==> src/rtl/core_fpu_pkg.sv <==
// Shared definitions for the FP execute sequencer: result-mux selects,
// compare function codes, sequencer states and default unit latencies.
package core_fpu_pkg;

   localparam int DEF_ADD_LAT = 4;
   localparam int DEF_MUL_LAT = 3;
   localparam int DEF_DIV_LAT = 12;
   localparam int DEF_CMP_LAT = 1;
   localparam int DEF_CNT_W   = 5;

   // Writeback result mux select
   typedef enum logic [1:0] {
      SRC_ADD = 2'd0,
      SRC_MUL = 2'd1,
      SRC_DIV = 2'd2,
      SRC_CMP = 2'd3
   } wb_src_e;

   // Compare function, func3 encoding
   typedef enum logic [1:0] {
      CMP_FLE = 2'b00,
      CMP_FLT = 2'b01,
      CMP_FEQ = 2'b10
   } cmp_func_e;

   // Sequencer states
   typedef enum logic [1:0] {
      IDLE = 2'd0,
      RUN  = 2'd1,
      WB   = 2'd2
   } seq_state_e;

   // Number of decoded op flags raised; anything other than one is not issuable
   function automatic logic [2:0] op_count(input logic [6:0] flags);
      logic [2:0] n;
      n = 3'd0;
      for (int i = 0; i < 7; i++) begin
         n = n + {2'b00, flags[i]};
      end
      return n;
   endfunction

endpackage

==> src/rtl/core_fpu_lat_cnt.sv <==
// Loadable down-counter that times a unit's fixed latency.
// Clear and reset beat load, load beats decrement; it parks at zero.
module core_fpu_lat_cnt #(
   parameter int CNT_W = 5
) (
   input  logic             CLK,
   input  logic             RST,
   input  logic             clr,
   input  logic             load,
   input  logic [CNT_W-1:0] load_val,
   input  logic             dec,
   output logic             zero
);

   logic [CNT_W-1:0] cnt_r;

   // Count register with clear/load/decrement priority
   always_ff @(posedge CLK) begin
      if (RST) begin
         cnt_r <= '0;
      end else if (clr) begin
         cnt_r <= '0;
      end else if (load) begin
         cnt_r <= load_val;
      end else if (dec && (cnt_r != '0)) begin
         cnt_r <= cnt_r - {{(CNT_W-1){1'b0}}, 1'b1};
      end else begin
         cnt_r <= cnt_r;
      end
   end

   assign zero = (cnt_r == '0);

endmodule

==> src/rtl/core_fpu_seq.sv <==
// FP execute sequencer: accepts one decoded FP op, pulses the selected
// unit's start, times its latency and emits a one-cycle writeback.
// Optional build macro FPU_SEQ_PERF_EN adds busy/stall cycle counters.
module core_fpu_seq
   import core_fpu_pkg::*;
#(
   parameter int ADD_LAT = DEF_ADD_LAT,
   parameter int MUL_LAT = DEF_MUL_LAT,
   parameter int DIV_LAT = DEF_DIV_LAT,
   parameter int CMP_LAT = DEF_CMP_LAT,
   parameter int CNT_W   = DEF_CNT_W
) (
   input  logic        CLK,
   input  logic        RST,
   input  logic        ISSUE_VALID,
   input  logic        I_FADDS,
   input  logic        I_FSUBS,
   input  logic        I_FMULS,
   input  logic        I_FDIVS,
   input  logic        I_FEQS,
   input  logic        I_FLTS,
   input  logic        I_FLES,
   input  logic [4:0]  RD_NUM,
   input  logic        FLUSH,
   output logic        ISSUE_READY,
   output logic        ADD_START,
   output logic        ADD_SUB,
   output logic        MUL_START,
   output logic        DIV_START,
   output logic        CMP_START,
   output logic [1:0]  CMP_FUNC,
   output logic        WB_VALID,
   output logic [4:0]  WB_RD,
   output logic [1:0]  WB_SRC,
   output logic        BUSY,
   output logic [4:0]  PEND_RD,
   output logic        ILLEGAL
`ifdef FPU_SEQ_PERF_EN
   ,
   output logic [31:0] PERF_BUSY,
   output logic [31:0] PERF_STALL
`endif
);

   localparam logic [CNT_W-1:0] ADD_LD = CNT_W'(ADD_LAT - 1);
   localparam logic [CNT_W-1:0] MUL_LD = CNT_W'(MUL_LAT - 1);
   localparam logic [CNT_W-1:0] DIV_LD = CNT_W'(DIV_LAT - 1);
   localparam logic [CNT_W-1:0] CMP_LD = CNT_W'(CMP_LAT - 1);

   seq_state_e       state_r;
   logic [4:0]       pend_rd_r;
   wb_src_e          wb_src_r;
   logic             add_sub_r;
   cmp_func_e        cmp_func_r;
   logic             add_start_r;
   logic             mul_start_r;
   logic             div_start_r;
   logic             cmp_start_r;
   logic             illegal_r;

   logic [6:0]       flags_s;
   logic [2:0]       n_flags_s;
   logic             ready_s;
   logic             take_s;
   logic             accept_s;
   logic             multi_s;
   wb_src_e          sel_src_s;
   cmp_func_e        sel_func_s;
   logic [CNT_W-1:0] load_val_s;
   logic             cnt_clr_s;
   logic             cnt_dec_s;
   logic             cnt_zero_s;

   // Issue handshake, flag validation and unit/latency decode
   always_comb begin
      flags_s    = {I_FLES, I_FLTS, I_FEQS, I_FDIVS, I_FMULS, I_FSUBS, I_FADDS};
      n_flags_s  = op_count(flags_s);
      ready_s    = ((state_r == IDLE) || (state_r == WB)) && !FLUSH;
      take_s     = ISSUE_VALID && ready_s;
      accept_s   = take_s && (n_flags_s == 3'd1);
      multi_s    = take_s && (n_flags_s > 3'd1);
      sel_src_s  = SRC_ADD;
      load_val_s = ADD_LD;
      sel_func_s = CMP_FLE;
      if (I_FMULS) begin
         sel_src_s  = SRC_MUL;
         load_val_s = MUL_LD;
      end else if (I_FDIVS) begin
         sel_src_s  = SRC_DIV;
         load_val_s = DIV_LD;
      end else if (I_FEQS || I_FLTS || I_FLES) begin
         sel_src_s  = SRC_CMP;
         load_val_s = CMP_LD;
      end else begin
         sel_src_s  = SRC_ADD;
         load_val_s = ADD_LD;
      end
      if (I_FEQS) begin
         sel_func_s = CMP_FEQ;
      end else if (I_FLTS) begin
         sel_func_s = CMP_FLT;
      end else begin
         sel_func_s = CMP_FLE;
      end
      cnt_clr_s = FLUSH && (state_r == RUN);
      cnt_dec_s = (state_r == RUN);
   end

   core_fpu_lat_cnt #(
      .CNT_W (CNT_W)
   ) u_lat_cnt (
      .CLK      (CLK),
      .RST      (RST),
      .clr      (cnt_clr_s),
      .load     (accept_s),
      .load_val (load_val_s),
      .dec      (cnt_dec_s),
      .zero     (cnt_zero_s)
   );

   // Sequencer FSM with its registered strobes and latched op fields
   always_ff @(posedge CLK) begin
      if (RST) begin
         state_r     <= IDLE;
         pend_rd_r   <= 5'd0;
         wb_src_r    <= SRC_ADD;
         add_sub_r   <= 1'b0;
         cmp_func_r  <= CMP_FLE;
         add_start_r <= 1'b0;
         mul_start_r <= 1'b0;
         div_start_r <= 1'b0;
         cmp_start_r <= 1'b0;
         illegal_r   <= 1'b0;
      end else begin
         add_start_r <= accept_s && (sel_src_s == SRC_ADD);
         mul_start_r <= accept_s && (sel_src_s == SRC_MUL);
         div_start_r <= accept_s && (sel_src_s == SRC_DIV);
         cmp_start_r <= accept_s && (sel_src_s == SRC_CMP);
         illegal_r   <= multi_s;
         if (accept_s) begin
            pend_rd_r  <= RD_NUM;
            wb_src_r   <= sel_src_s;
            add_sub_r  <= I_FSUBS;
            cmp_func_r <= sel_func_s;
         end else begin
            pend_rd_r  <= pend_rd_r;
            wb_src_r   <= wb_src_r;
            add_sub_r  <= add_sub_r;
            cmp_func_r <= cmp_func_r;
         end
         case (state_r)
            IDLE: state_r <= accept_s ? RUN : IDLE;
            RUN: begin
               if (FLUSH) begin
                  state_r <= IDLE;
               end else if (cnt_zero_s) begin
                  state_r <= WB;
               end else begin
                  state_r <= RUN;
               end
            end
            // The writeback in WB is already committed; a back-to-back accept re-arms RUN
            WB:      state_r <= accept_s ? RUN : IDLE;
            default: state_r <= IDLE;
         endcase
      end
   end

   assign ISSUE_READY = ready_s;
   assign ADD_START   = add_start_r;
   assign ADD_SUB     = add_sub_r;
   assign MUL_START   = mul_start_r;
   assign DIV_START   = div_start_r;
   assign CMP_START   = cmp_start_r;
   assign CMP_FUNC    = cmp_func_r;
   assign WB_VALID    = (state_r == WB);
   assign WB_RD       = pend_rd_r;
   assign WB_SRC      = wb_src_r;
   assign BUSY        = (state_r != IDLE);
   assign PEND_RD     = pend_rd_r;
   assign ILLEGAL     = illegal_r;

`ifdef FPU_SEQ_PERF_EN
   logic [31:0] perf_busy_r;
   logic [31:0] perf_stall_r;

   // Free-running busy and decode-stall cycle counters, insensitive to FLUSH
   always_ff @(posedge CLK) begin
      if (RST) begin
         perf_busy_r  <= 32'd0;
         perf_stall_r <= 32'd0;
      end else begin
         perf_busy_r  <= perf_busy_r + {31'd0, (state_r != IDLE)};
         perf_stall_r <= perf_stall_r + {31'd0, (ISSUE_VALID && !ready_s)};
      end
   end

   assign PERF_BUSY  = perf_busy_r;
   assign PERF_STALL = perf_stall_r;
`endif

endmodule

==> config.mk <==
export PLATFORM = ihp-sg13g2
export DESIGN_NAME = core_fpu_seq
export DESIGN_NICKNAME = d
export VERILOG_FILES = /design/src/rtl/core_fpu_pkg.sv /design/src/rtl/core_fpu_lat_cnt.sv /design/src/rtl/core_fpu_seq.sv
export SDC_FILE = /design/constraint.sdc
export NUM_CORES = 1
export LEC_CHECK = 0
export BUFFER_PORTS_ARGS = -buffer_cell sg13g2_buf_4
export CELL_PAD_IN_SITES_DETAIL_PLACEMENT = 0
export CELL_PAD_IN_SITES_GLOBAL_PLACEMENT = 1
export CORE_MARGIN = 25
export CORE_UTILIZATION = 42
export DETAILED_ROUTE_END_ITERATION = 10
export PLACE_DENSITY = 0.87
export SYNTH_ARGS = -nofsm -noshare
export SYNTH_HDL_FRONTEND = slang
export SYNTH_SLANG_ARGS = --single-unit
==> constraint.sdc <==
create_clock -name CLK -period 1.7 [get_ports CLK]
set_clock_uncertainty 0.05 [all_clocks]
set_input_delay 0.17 -clock CLK [delete_from_list [all_inputs] [get_ports CLK]]
set_output_delay 0.17 -clock CLK [all_outputs]
set_load 0.02 [all_outputs]
[After elaboration in Yosys (flattened, before gate mapping)]
Cells that the tools add are included.
Storage, ports and cells
  flip-flop bits (word level): 22
  input bits: 16
Cells by class
  $add $sub $neg: 7
  magnitude comparators: 1
  equality and inequality tests: 6
  mux-type cells: 14
  reductions and logical operators: 22
Operators with widths (number)
  $mux W2: 7
  $add A3 B1 Y3: 4
  $logic_and A1 B1 Y1: 10
  $mux W5: 2
  $mux W4: 2
  $eq A2 B2 Y1 const B: 3
  $logic_not A5 Y1: 1
  $reduce_bool A5 Y1: 1
  $sub A5 B1 Y5 const B: 1
  $eq A2 B1 Y1 const B: 2
  $logic_not A2 Y1: 2
  $pmux W2 S2: 1
  $reduce_bool A2 Y1: 2
  $reduce_or A2 Y1: 2
  $add A2 B1 Y3: 1
  $eq A3 B1 Y1 const B: 1
  $gt A3 B1 Y1 const B: 1
  $logic_or A1 B1 Y1: 3
  $add A1 B1 Y2: 1
  $mux W1: 2
  $logic_not A1 Y1: 1

[Longest topological paths before layout]
Gate-level depths: netlist of run 1.
  depth after elaboration: 10
  depth in mapped cells: 8
  gate-level depth less buffers: 6

[Hierarchy]
Synthesis of run 1 repeated with hierarchy kept, for this count alone.
Unflattened totals
  cells, all modules: 173
  area, all modules: 2525.4 um2
Modules (own cells, without submodules)
  core_fpu_seq: times used 1, cells each 136, area each 1970.2 um2, seq. area each 832.8 um2
  core_fpu_lat_cnt: times used 1, cells each 37, area each 555.2 um2, seq. area each 244.9 um2

[Worst setup path before layout of run 1]
OpenSTA, ideal clock, no wires.
  path kind: input-to-reg
  start point: input I_FLTS
  end point: register u_lat_cnt.cnt_r[3]
  data arrival time: 1.181 ns
  slack: 0.347 ns
  stages: 7
  path buffers: 1
  path through: xor2_1 xnor2_1 mux2_2 or3_1 buf_8 a221oi_1 nor3_1
Between the ends
  word-level cells in the longest chain between the ends: 5
  elaborated cells between the ends (all ways): 6
RTL lines
  from (decl): RTL line core_fpu_seq.sv:21  | input logic I_FLTS,
  $add A3 B1 Y3 * (2 in series): RTL line core_fpu_pkg.sv:38  | n = n + {2'b00, flags[i]};
  $eq A3 B1 Y1 *: RTL line core_fpu_seq.sv:80  | accept_s = take_s && (n_flags_s == 3'd1);
  $logic_and A1 B1 Y1 *: RTL line core_fpu_seq.sv:80
  $mux W5 / $reduce_bool A2 Y1 (equally long branches)
  to (signal assigned): RTL line core_fpu_lat_cnt.sv:24  | cnt_r <= load_val;
  to (signal assigned): RTL line core_fpu_lat_cnt.sv:26  | cnt_r <= cnt_r - {{(CNT_W-1){1'b0}}, 1'b1};
  to (signal assigned): RTL line core_fpu_lat_cnt.sv:28  | cnt_r <= cnt_r;
  to (decl): RTL line core_fpu_lat_cnt.sv:15  | logic [CNT_W-1:0] cnt_r;
Mark *: on every way between the ends. The rest lies on a longest branch, timed or not.
A chain may end at the register's enable or synchronous reset.

[Worst setup path in the final report of run 1]
  start point: input I_FLES
  end point: register add_sub_r (netlist: ADD_SUB)
Between the ends
  word-level cells in the longest chain between the ends: 3
RTL lines
  from (decl): RTL line core_fpu_seq.sv:22  | input logic I_FLES,
  $add A3 B1 Y3: RTL line core_fpu_pkg.sv:38
  $eq A3 B1 Y1: RTL line core_fpu_seq.sv:80
  $logic_and A1 B1 Y1: RTL line core_fpu_seq.sv:80
  to (signal assigned): RTL line core_fpu_seq.sv:148  | add_sub_r <= add_sub_r;
  to (decl): RTL line core_fpu_seq.sv:53  | logic add_sub_r;
No other way between the ends.

==> metrics.txt, run 1 <==
critical setup path kind input pin to register; DRT iter0 DRCs 65; drt total wl 5.65 mm; All-Layer GR Usage 0.0497; CP required 1.72 ns; clk buf depth 2; YS warnings 1; RD Place Congestion 0.500; CTS resizes 0; Site Rows 20; Cell variety after synth 32; vias in the first global route 1408; Detail Placement HPWL 4.73 mm; Clock Latency Late Sink 0.19 ns; drt pass-1 iters 4; CTS tree done; Hold/Removal Path Class input pin to register; share of the synthesized area in the top cell type 0.420; Final Hold Viols 0; Slew @ Worst Pin 0.324 ns; top cells by count, synth dfrbpq_1 (22), a21oi_1 (18), o21ai_1 (16), nor2_1 (15), nand2_1 (12); FF+latch count, synth 22; relative slew slack 0.871; max-fanout violation count 0; input/output buffers 38; largest net degree at the start of global routing 9; ANT nets after route 0; via count 1330; H-tree Lvls 2; Core Region 0.00584 mm²; area leader, netlist dfrbpq_1; FF-to-FF End u_lat_cnt.cnt_r[1]$_SDFFE_PP0P_; first-pass GRT wire length 9.01 mm; r2r startpoint state_r[0]$_SDFF_PP0_; max-slew violations 0; Max Freq 687 MHz; critical path startpoint category input pin; clock buffer count from CTS 5; most frequent cell after synthesis dfrbpq_1; post-cts hold buffer count 0; DR WL/cell 24.2 µm; VDD IR-drop max 2690 µV; Area growth syn-to-layout 27.9%; final core occ 0.562; R2R depth 6; setup_tns 0 ns; flop2flop setup slack 0.37 ns; DIE AREA 0.0164 mm²; via/cell ratio 5.71; initial antenna violation count 0; Sink Count 22; Worst setup endpoint ADD_SUB$_SDFFE_PP0P_; Syn Inst Count 172; antenna cell count 0; crit path DAT 1.47 ns; Tap Cells 0; max cap viols 0; Overflow after GRT 0; leakage power 172 nW; PwrDens 334 mW/mm²; chip height 128 µm; Setup Viol. Count Final 0; RSZ-0062 raised after global routing no; clock root cell buf_4; Worst setup EP type register; min Tclk post-route 1.46 ns; Post-synth top flop dfrbpq_1; Layout Nets 249; share of cells above drive strength 1 0.210; Post-CTS Setup Inserts 0; DR DRC count 0; Tcrit/Tclk final 0.857; crit path from I_FLES; top post-synthesis cells by area dfrbpq_1 (42%), a21oi_1 (6.4%), o21ai_1 (5.7%); Worst-path clk slew 0.05 ns; sequential fraction of the synthesis area 0.420; status complete, no violations; fin area 0.00328 mm²; Post-DP Area 0.00320 mm²; I/O pin cnt 39; largest fanout on the critical path 8; Initial Util 0.439; post-synthesis cell area 0.00257 mm²; Post-Syn Area per Cell 14.9 µm²; Die Wd 128 µm
==> worst min path at each step <==
stage | startpoint | endpoint | slack [ns] | cells past startpoint
detailed placement | u_lat_cnt.cnt_r[4]$_SDFFE_PP0P_ | state_r[1]$_SDFF_PP0_ | 0.23 | 1
global placement | u_lat_cnt.cnt_r[4]$_SDFFE_PP0P_ | state_r[1]$_SDFF_PP0_ | 0.23 | 1
CTS | RST | DIV_START$_SDFF_PP0_ | 0.08 | 2
finish | RST | DIV_START$_SDFF_PP0_ | 0.09 | 2
floorplan | u_lat_cnt.cnt_r[4]$_SDFFE_PP0P_ | state_r[1]$_SDFF_PP0_ | 0.20 | 1
global route | RST | DIV_START$_SDFF_PP0_ | 0.08 | 2
==> registers in the layout (all words and copies together) (netlist names) <==
register	flops
ADD_SUB	1
u_lat_cnt.cnt_r	5
state_r	2
MUL_START	1
CMP_START	1
CMP_FUNC	2
ILLEGAL	1
WB_SRC	2
PEND_RD	5
DIV_START	1
ADD_START	1
==> power breakdown <==
part	switching, mW	total (mW)	internal (mW)
Combinational	0.0971	0.162	0.0648
Sequential	0.00332	0.711	0.708
Clock	0.112	0.224	0.112
Total	0.213	1.10	0.884
==> cell families after synthesis <==
family	Yosys count	share of synthesized area
other cells	1	0.00283
xor+xnor	9	0.0509
mux	2	0.0149
buf+inv	20	0.0672
flops	22	0.420
compound gates	43	0.168
simple gates	75	0.277
==> routing by layer <==
| metal | global-route usage | up-vias | routed length (µm) |
|---|---|---|---|
| Metal5 | 0 | - | 0 |
| Metal4 | 0 | 0 | 51 |
| Metal3 | 0.0756 | 16 | 2300 |
| Metal2 | 0.130 | 593 | 3290 |
| Metal1 | - | 721 | - |
==> placed cells by master, fill, tap and decap left out, drive strengths merged, types with 3 or more instances in the layout <==
cell type	count
buf	53
a21o	3
nand2b	5
dfrbpq	22
a21oi	18
xnor2	7
or2	5
nor3	9
inv	7
or4	3
and2	3
nor2b	4
a221oi	5
o21ai	16
nand2	13
or3	4
nor2	15
tiehi	22
nand3	7
nor4	4
==> stage by stage <==
step,hold WS (ns),power [mW],instances,setup WS [ns]
after floorplan,0.204,0.834,193,0.347
after global placement,0.229,0.873,226,0.177
after detailed placement,0.232,0.880,226,0.0585
after CTS,0.0828,1.10,233,0.260
after global routing,0.0773,1.14,233,0.133
final,0.0858,1.10,233,0.243
==> worst max-delay path, cell delays in order <==
cell and delay (ns):
buf_4 0.08, xor2_1 0.22, xnor2_1 0.23, mux2_2 0.25
nor3_2 0.17, buf_2 0.18, o21ai_1 0.08, a21oi_1 0.09
==> cell type report <==
type / count / area (µm²)
tie cells: 22 / 160
clock inverters: 2 / 10.9
fillers: 360 / 2560
clock buffers: 5 / 72.6
repair buffers: 48 / 626
multi-input cells: 129 / 1310
inverters: 5 / 27.2
flip-flops and latches: 22 / 1080
No activity file was read; power rests on OpenSTA's default activity.
==> run 2, diff against run 1 <==
- ABC_AREA: unset -> 1
- CORE_UTILIZATION: 42 -> 40
- CTS_BUF_LIST: unset -> sg13g2_buf_4 sg13g2_buf_8 sg13g2_buf_16
- PLACE_DENSITY: 0.87 -> 0.86
==> run 2 against run 1 <==
Utilization down 0.47 points. Non-clock buffer count fell by 3. Die area down 5.7%. First-iteration DRC count down 4.6%. Sequential power rose by 0.8%. Global-route usage is 0.74 points lower. Synthesized area shrank 14%. Maximum frequency fell by 0.78%. Critical path depth up 7. Cell count fell by 6.9%. Total power fell by 3.2%. Highest routed layer unchanged.
==> metrics.txt, run 2 <==
vias in the first global route 1093; clock buffer count from CTS 5; clock network power share 0.218; antenna cell count 0; input/output buffers 38; H-tree Lvls 2; max-fanout violation count 0; setup_tns 0 ns; status complete, no violations; Initial Util 0.417; internal power 0.876 mW; Site Rows 19; FF+latch count, synth 22; CTS tree done; Detail Placement HPWL 3.77 mm; part of the power in registers 0.675; max-slew violations 0; Final Hold Viols 0; share of the synthesized area in the top cell type 0.486; share of cells above drive strength 1 0.272; I/O pin cnt 39; Clock Latency Late Sink 0.20 ns; chip height 124 µm; largest net degree at the start of global routing 9; PnR worst setup slack 0.232 ns; Post-synth top flop dfrbpq_1; Syn Inst Count 152; clock root cell buf_4; ANT nets after route 0; Area growth syn-to-layout 33.5%; RD Place Congestion 0.501; top post-synthesis cells by area dfrbpq_1 (49%), nand2_1 (6.6%), a21oi_1 (5.7%); DR DRC count 0; DRT iter0 DRCs 62; pre-CTS WS 0.0551 ns; initial antenna violation count 0; via count 1076; All-Layer GR Usage 0.0424; Post-Syn Area per Cell 14.6 µm²; drt pass-1 iters 4; Crit path max-delay family simple AND/OR/NAND/NOR gates; Tot Pwr 1.06 mW; first-pass GRT wire length 7.24 mm; largest fanout on the critical path 8; drt total wl 4.47 mm; most frequent cell after synthesis inv_1; Layout Nets 233; slowest CP cell nand3_1; CP required 1.71 ns; critical setup path kind input pin to register; post-synthesis compound-gate area fraction 0.0999; switching power 0.186 mW; Critical Path Max Stage Delay 0.18 ns; PwrDens 359 mW/mm²; final core occ 0.557; post-synthesis cell area 0.00222 mm²; Max Freq 681 MHz; Worst-path clk slew 0.04 ns; Sink Count 22; dpl cells 210; top cells by count, synth inv_1 (23), dfrbpq_1 (22), nand2_1 (20), a21oi_1 (14), nor2_1 (13); Tcrit/Tclk final 0.864; most frequent CP cell nand3_1; sequential fraction of the synthesis area 0.486; DR WL/cell 20.6 µm; YS warnings 1; CTS resizes 0; leakage power 165 nW; post-synthesis mux area share 0; Logic pwr share 0.107; Post-CTS Setup Inserts 0; switching part of the total 0.175; largest family of logic cells by synthesized area simple AND/OR/NAND/NOR gates; Hold/Removal Path Class input pin to register; relative slew slack 0.920; commonest non-fill, non-tap cells in the layout buf_4 (43), inv_1 (25), dfrbpq_1 (22), tiehi (22), nand2_1 (20); fill count 300; CP Buf/Inv Count 4; xor and xnor area share after synthesis 0.0197; Cell variety after synth 24; area leader, netlist dfrbpq_1; Worst setup EP type register; simple-gate share of the synthesized area 0.275; via/cell ratio 4.96; Setup Viol. Count Final 0; commonest non-fill, non-tap cell in the layout buf_4; Overflow after GRT 0; Core Region 0.00531 mm²; clk buf depth 2; Slew @ Worst Pin 0.200 ns; RSZ-0062 raised after global routing no; min Tclk post-route 1.47 ns; CP Cell Sequence buf_4, inv_2, nand2_2, nand3_1, nand3_1, nand3_1, nand2_1, nand2_2, nand2_2, nand3_1, nor2b_2, buf_1, buf_8, o21ai_1, a21oi_1; post-cts hold buffer count 0; Layout Cells excl Fill 217; VDD IR-drop max 2480 µV; critical path startpoint category input pin; max cap viols 0; crit path DAT 1.48 ns; Tap Cells 0; DIE AREA 0.0155 mm²; Die Wd 124 µm
run 2: changes by cell type after synthesis, moves of 4 or more:
| cell | previous run | this run |
|---|---|---|
| inv_1 | 5 | 23 |
| nand2_1 | 12 | 20 |
| o21ai_1 | 16 | 9 |
| xnor2_1 | 7 | 1 |
| a221oi_1 | 5 | 0 |
| nand2_2 | 1 | 6 |
| nand2b_1 | 5 | 0 |
| or2_1 | 5 | 0 |
| a21oi_1 | 18 | 14 |
| or3_1 | 4 | 0 |
run 2: power groups by stage:
stage	Combinational, mW	Sequential (mW)	Clock, mW
final	0.114	0.717	0.231
after global routing	0.128	0.717	0.256
after CTS	0.114	0.717	0.238
after detailed placement	0.114	0.726	0
after global placement	0.111	0.726	0
after floorplan	0.0608	0.730	0
run 2: final timing paths:
| path | startpoint | to | slack [ns] | depth (start not counted) |
|---|---|---|---|---|
| max | I_FADDS | PEND_RD[0]$_SDFFE_PP0P_ | 0.23 | 15 |
| min | FLUSH | state_r[0]$_SDFF_PP0_ | 0.07 | 2 |
| max reg2reg | state_r[0]$_SDFF_PP0_ | PEND_RD[0]$_SDFFE_PP0P_ | 0.43 | 9 |
| min reg2reg | CMP_FUNC[1]$_SDFFE_PP0P_ | CMP_FUNC[1]$_SDFFE_PP0P_ | 0.24 | 2 |
run 2: per-layer routing:
metal   wire, µm  vias up  GRT usage
Metal5         0        -          0
Metal2      2740      447      0.119
Metal3      1600       26     0.0563
Metal4       130        0    0.00178
Metal1         -      603          -
run 2: kinds of logic (layout without fill, tap and decap cells):
family,after synthesis,after routing
AO/OA/AOI/OAI,24,24
flip-flops,22,22
XOR/XNOR,3,3
other,1,22
AND/OR/NAND/NOR,69,69
buffers and inverters,33,77
run 2: area by class of cell:
cell class / instances / area [µm²] / area share
flip-flops and latches: 22 / 1080 / 0.364
multi-input cells: 96 / 875 / 0.296
repair buffers: 45 / 619 / 0.209
tie cells: 22 / 160 / 0.0540
inverters: 25 / 143 / 0.0485
clock buffers: 5 / 72.6 / 0.0245
clock inverters: 2 / 10.9 / 0.00368
run 2: per-stage QoR:
step / hold slack [ns] / instance area [µm²]
after floorplan: 0.179 / 2370
after global placement: 0.227 / 2870
after detailed placement: 0.232 / 2870
after CTS: 0.0674 / 2960
after global routing: 0.0633 / 2960
final: 0.0724 / 2960
==> run 3, diff against run 2 <==
- CTS_BUF_LIST: sg13g2_buf_4 sg13g2_buf_8 sg13g2_buf_16 -> unset
- MAX_ROUTING_LAYER: unset -> Metal4
==> run 3 against run 2 <==
Clock power hardly changed. Maximum frequency hardly changed. Critical path type unchanged. Largest power group unchanged. Via count is 1.4% higher. Highest routed layer unchanged. Cell count stayed put. Routed wire length is 0.16% lower.
==> metrics.txt, run 3 (synthesis gave the netlist of run 2 again) <==
Detail Placement HPWL 3.77 mm; Clock Latency Late Sink 0.19 ns; Tot Pwr 1.06 mW; final core occ 0.557; Post-DP Area 0.00287 mm²; leakage power 165 nW; min Tclk post-route 1.47 ns; Post-CTS Setup Inserts 0; slowest CP cell nand3_1; CP Buf/Inv Count 4; CTS tree done; Core Region 0.00531 mm²; Crit path max-delay family simple AND/OR/NAND/NOR gates; largest fanout on the critical path 8; fin area 0.00296 mm²; critical setup path kind input pin to register; vias in the first global route 1111; commonest non-fill, non-tap cell in the layout buf_4; Min-Delay Startpoint FLUSH; Sink Count 22; fill count 300; chip height 124 µm; Slew @ Worst Pin 0.194 ns; CP Cell Sequence buf_4, inv_2, nand2_2, nand3_1, nand3_1, nand3_1, nand2_1, nand2_2, nand2_2, nand3_1, nor2b_2, buf_1, buf_8, o21ai_1, a21oi_1; drt pass-1 iters 4; Layout Cells excl Fill 217; relative slew slack 0.923; first-pass GRT wire length 7.22 mm; status complete, no violations; Tap Cells 0; clock root cell buf_4; Tcrit/Tclk final 0.863; Worst setup EP type register; Worst-path clk slew 0.04 ns; r2r startpoint state_r[0]$_SDFF_PP0_; share of cells above drive strength 1 0.272; CTS resizes 0; post-cts hold buffer count 0; Max Freq 682 MHz; depth of the worst hold-timing path 2; Hold/Removal Path Class input pin to register; initial antenna violation count 0; Overflow after GRT 0; most frequent CP cell nand3_1; max-slew violations 0; max-fanout violation count 0; CP required 1.71 ns; All-Layer GR Usage 0.0586; DRT iter0 DRCs 55; DIE AREA 0.0155 mm²; max cap viols 0; clk buf depth 2; hold_ws 0.0716 ns; Area growth syn-to-layout 33.5%; dpl cells 210; ANT nets after route 0; Die Wd 124 µm; drt total wl 4.46 mm; critical path startpoint category input pin; via/cell ratio 5.03; antenna cell count 0; VDD IR-drop max 2340 µV; Site Rows 19; H-tree Lvls 2; pre-CTS WS 0.0551 ns; DR DRC count 0; PnR worst setup slack 0.233 ns; Critical Path Max Stage Delay 0.17 ns; FF-to-FF End PEND_RD[0]$_SDFFE_PP0P_; R2R depth 9; I/O pin cnt 39; Setup Viol. Count Final 0; Initial Util 0.417; RSZ-0062 raised after global routing no; crit path DAT 1.48 ns; Final Hold Viols 0; largest net degree at the start of global routing 9; Layout Nets 233; RD Place Congestion 0.621; DR WL/cell 20.6 µm; commonest non-fill, non-tap cells in the layout buf_4 (43), inv_1 (25), dfrbpq_1 (22), tiehi (22), nand2_1 (20); setup_tns 0 ns; via count 1091; Hold Crit Endpoint state_r[0]$_SDFF_PP0_; clock buffer count from CTS 5; input/output buffers 38; flop2flop setup slack 0.42 ns; PwrDens 358 mW/mm²
[run 3: cell counts in the layout (fill, tap and decap cells not counted)]
Identical to the previous run, type by type.
[run 3: power breakdown]
group / switching (mW) / internal [mW]
Clock: 0.116 / 0.112
Combinational: 0.0626 / 0.0518
Sequential: 0.00452 / 0.712
[run 3: final cells by class]
cell class	count	area, µm²	area share
Clock buffer	5	72.6	0.0245
Clock inverter	2	10.9	0.00368
Inverter	25	143	0.0485
Multi-Input combinational cell	96	875	0.296
Sequential cell	22	1080	0.364
Tie cell	22	160	0.0540
Timing Repair Buffer	45	619	0.209
[run 3: how the worst max path moves through the flow]
stage / depth (start not counted) / end / startpoint
6_report: 15 / PEND_RD[0]$_SDFFE_PP0P_ / I_FADDS
5_1_grt: 16 / u_lat_cnt.cnt_r[1]$_SDFFE_PP0P_ / I_FADDS
4_1_cts: 15 / PEND_RD[0]$_SDFFE_PP0P_ / I_FADDS
3_5_place_dp: 15 / PEND_RD[0]$_SDFFE_PP0P_ / I_FADDS
3_3_place_gp: 14 / ADD_START$_SDFF_PP0_ / I_FSUBS
2_1_floorplan: 14 / CMP_FUNC[0]$_SDFFE_PP0P_ / I_FADDS
[run 3: worst reg2reg max path: cells and delay by family, from the launching register on]
family                 cells  stage delay, ns
AO/OA/AOI/OAI              2            0.13
AND/OR/NAND/NOR            4            0.50
buffers and inverters      3            0.28
flip-flops                 1            0.19
[run 3: layer usage]
| layer | GRT usage | vias to the layer above | wire length [µm] |
|---|---|---|---|
| Metal1 | - | 604 | - |
| Metal2 | 0.119 | 460 | 2730 |
| Metal3 | 0.0552 | 27 | 1600 |
| Metal4 | 0.00237 | 0 | 130 |
| Metal5 | - | - | 0 |
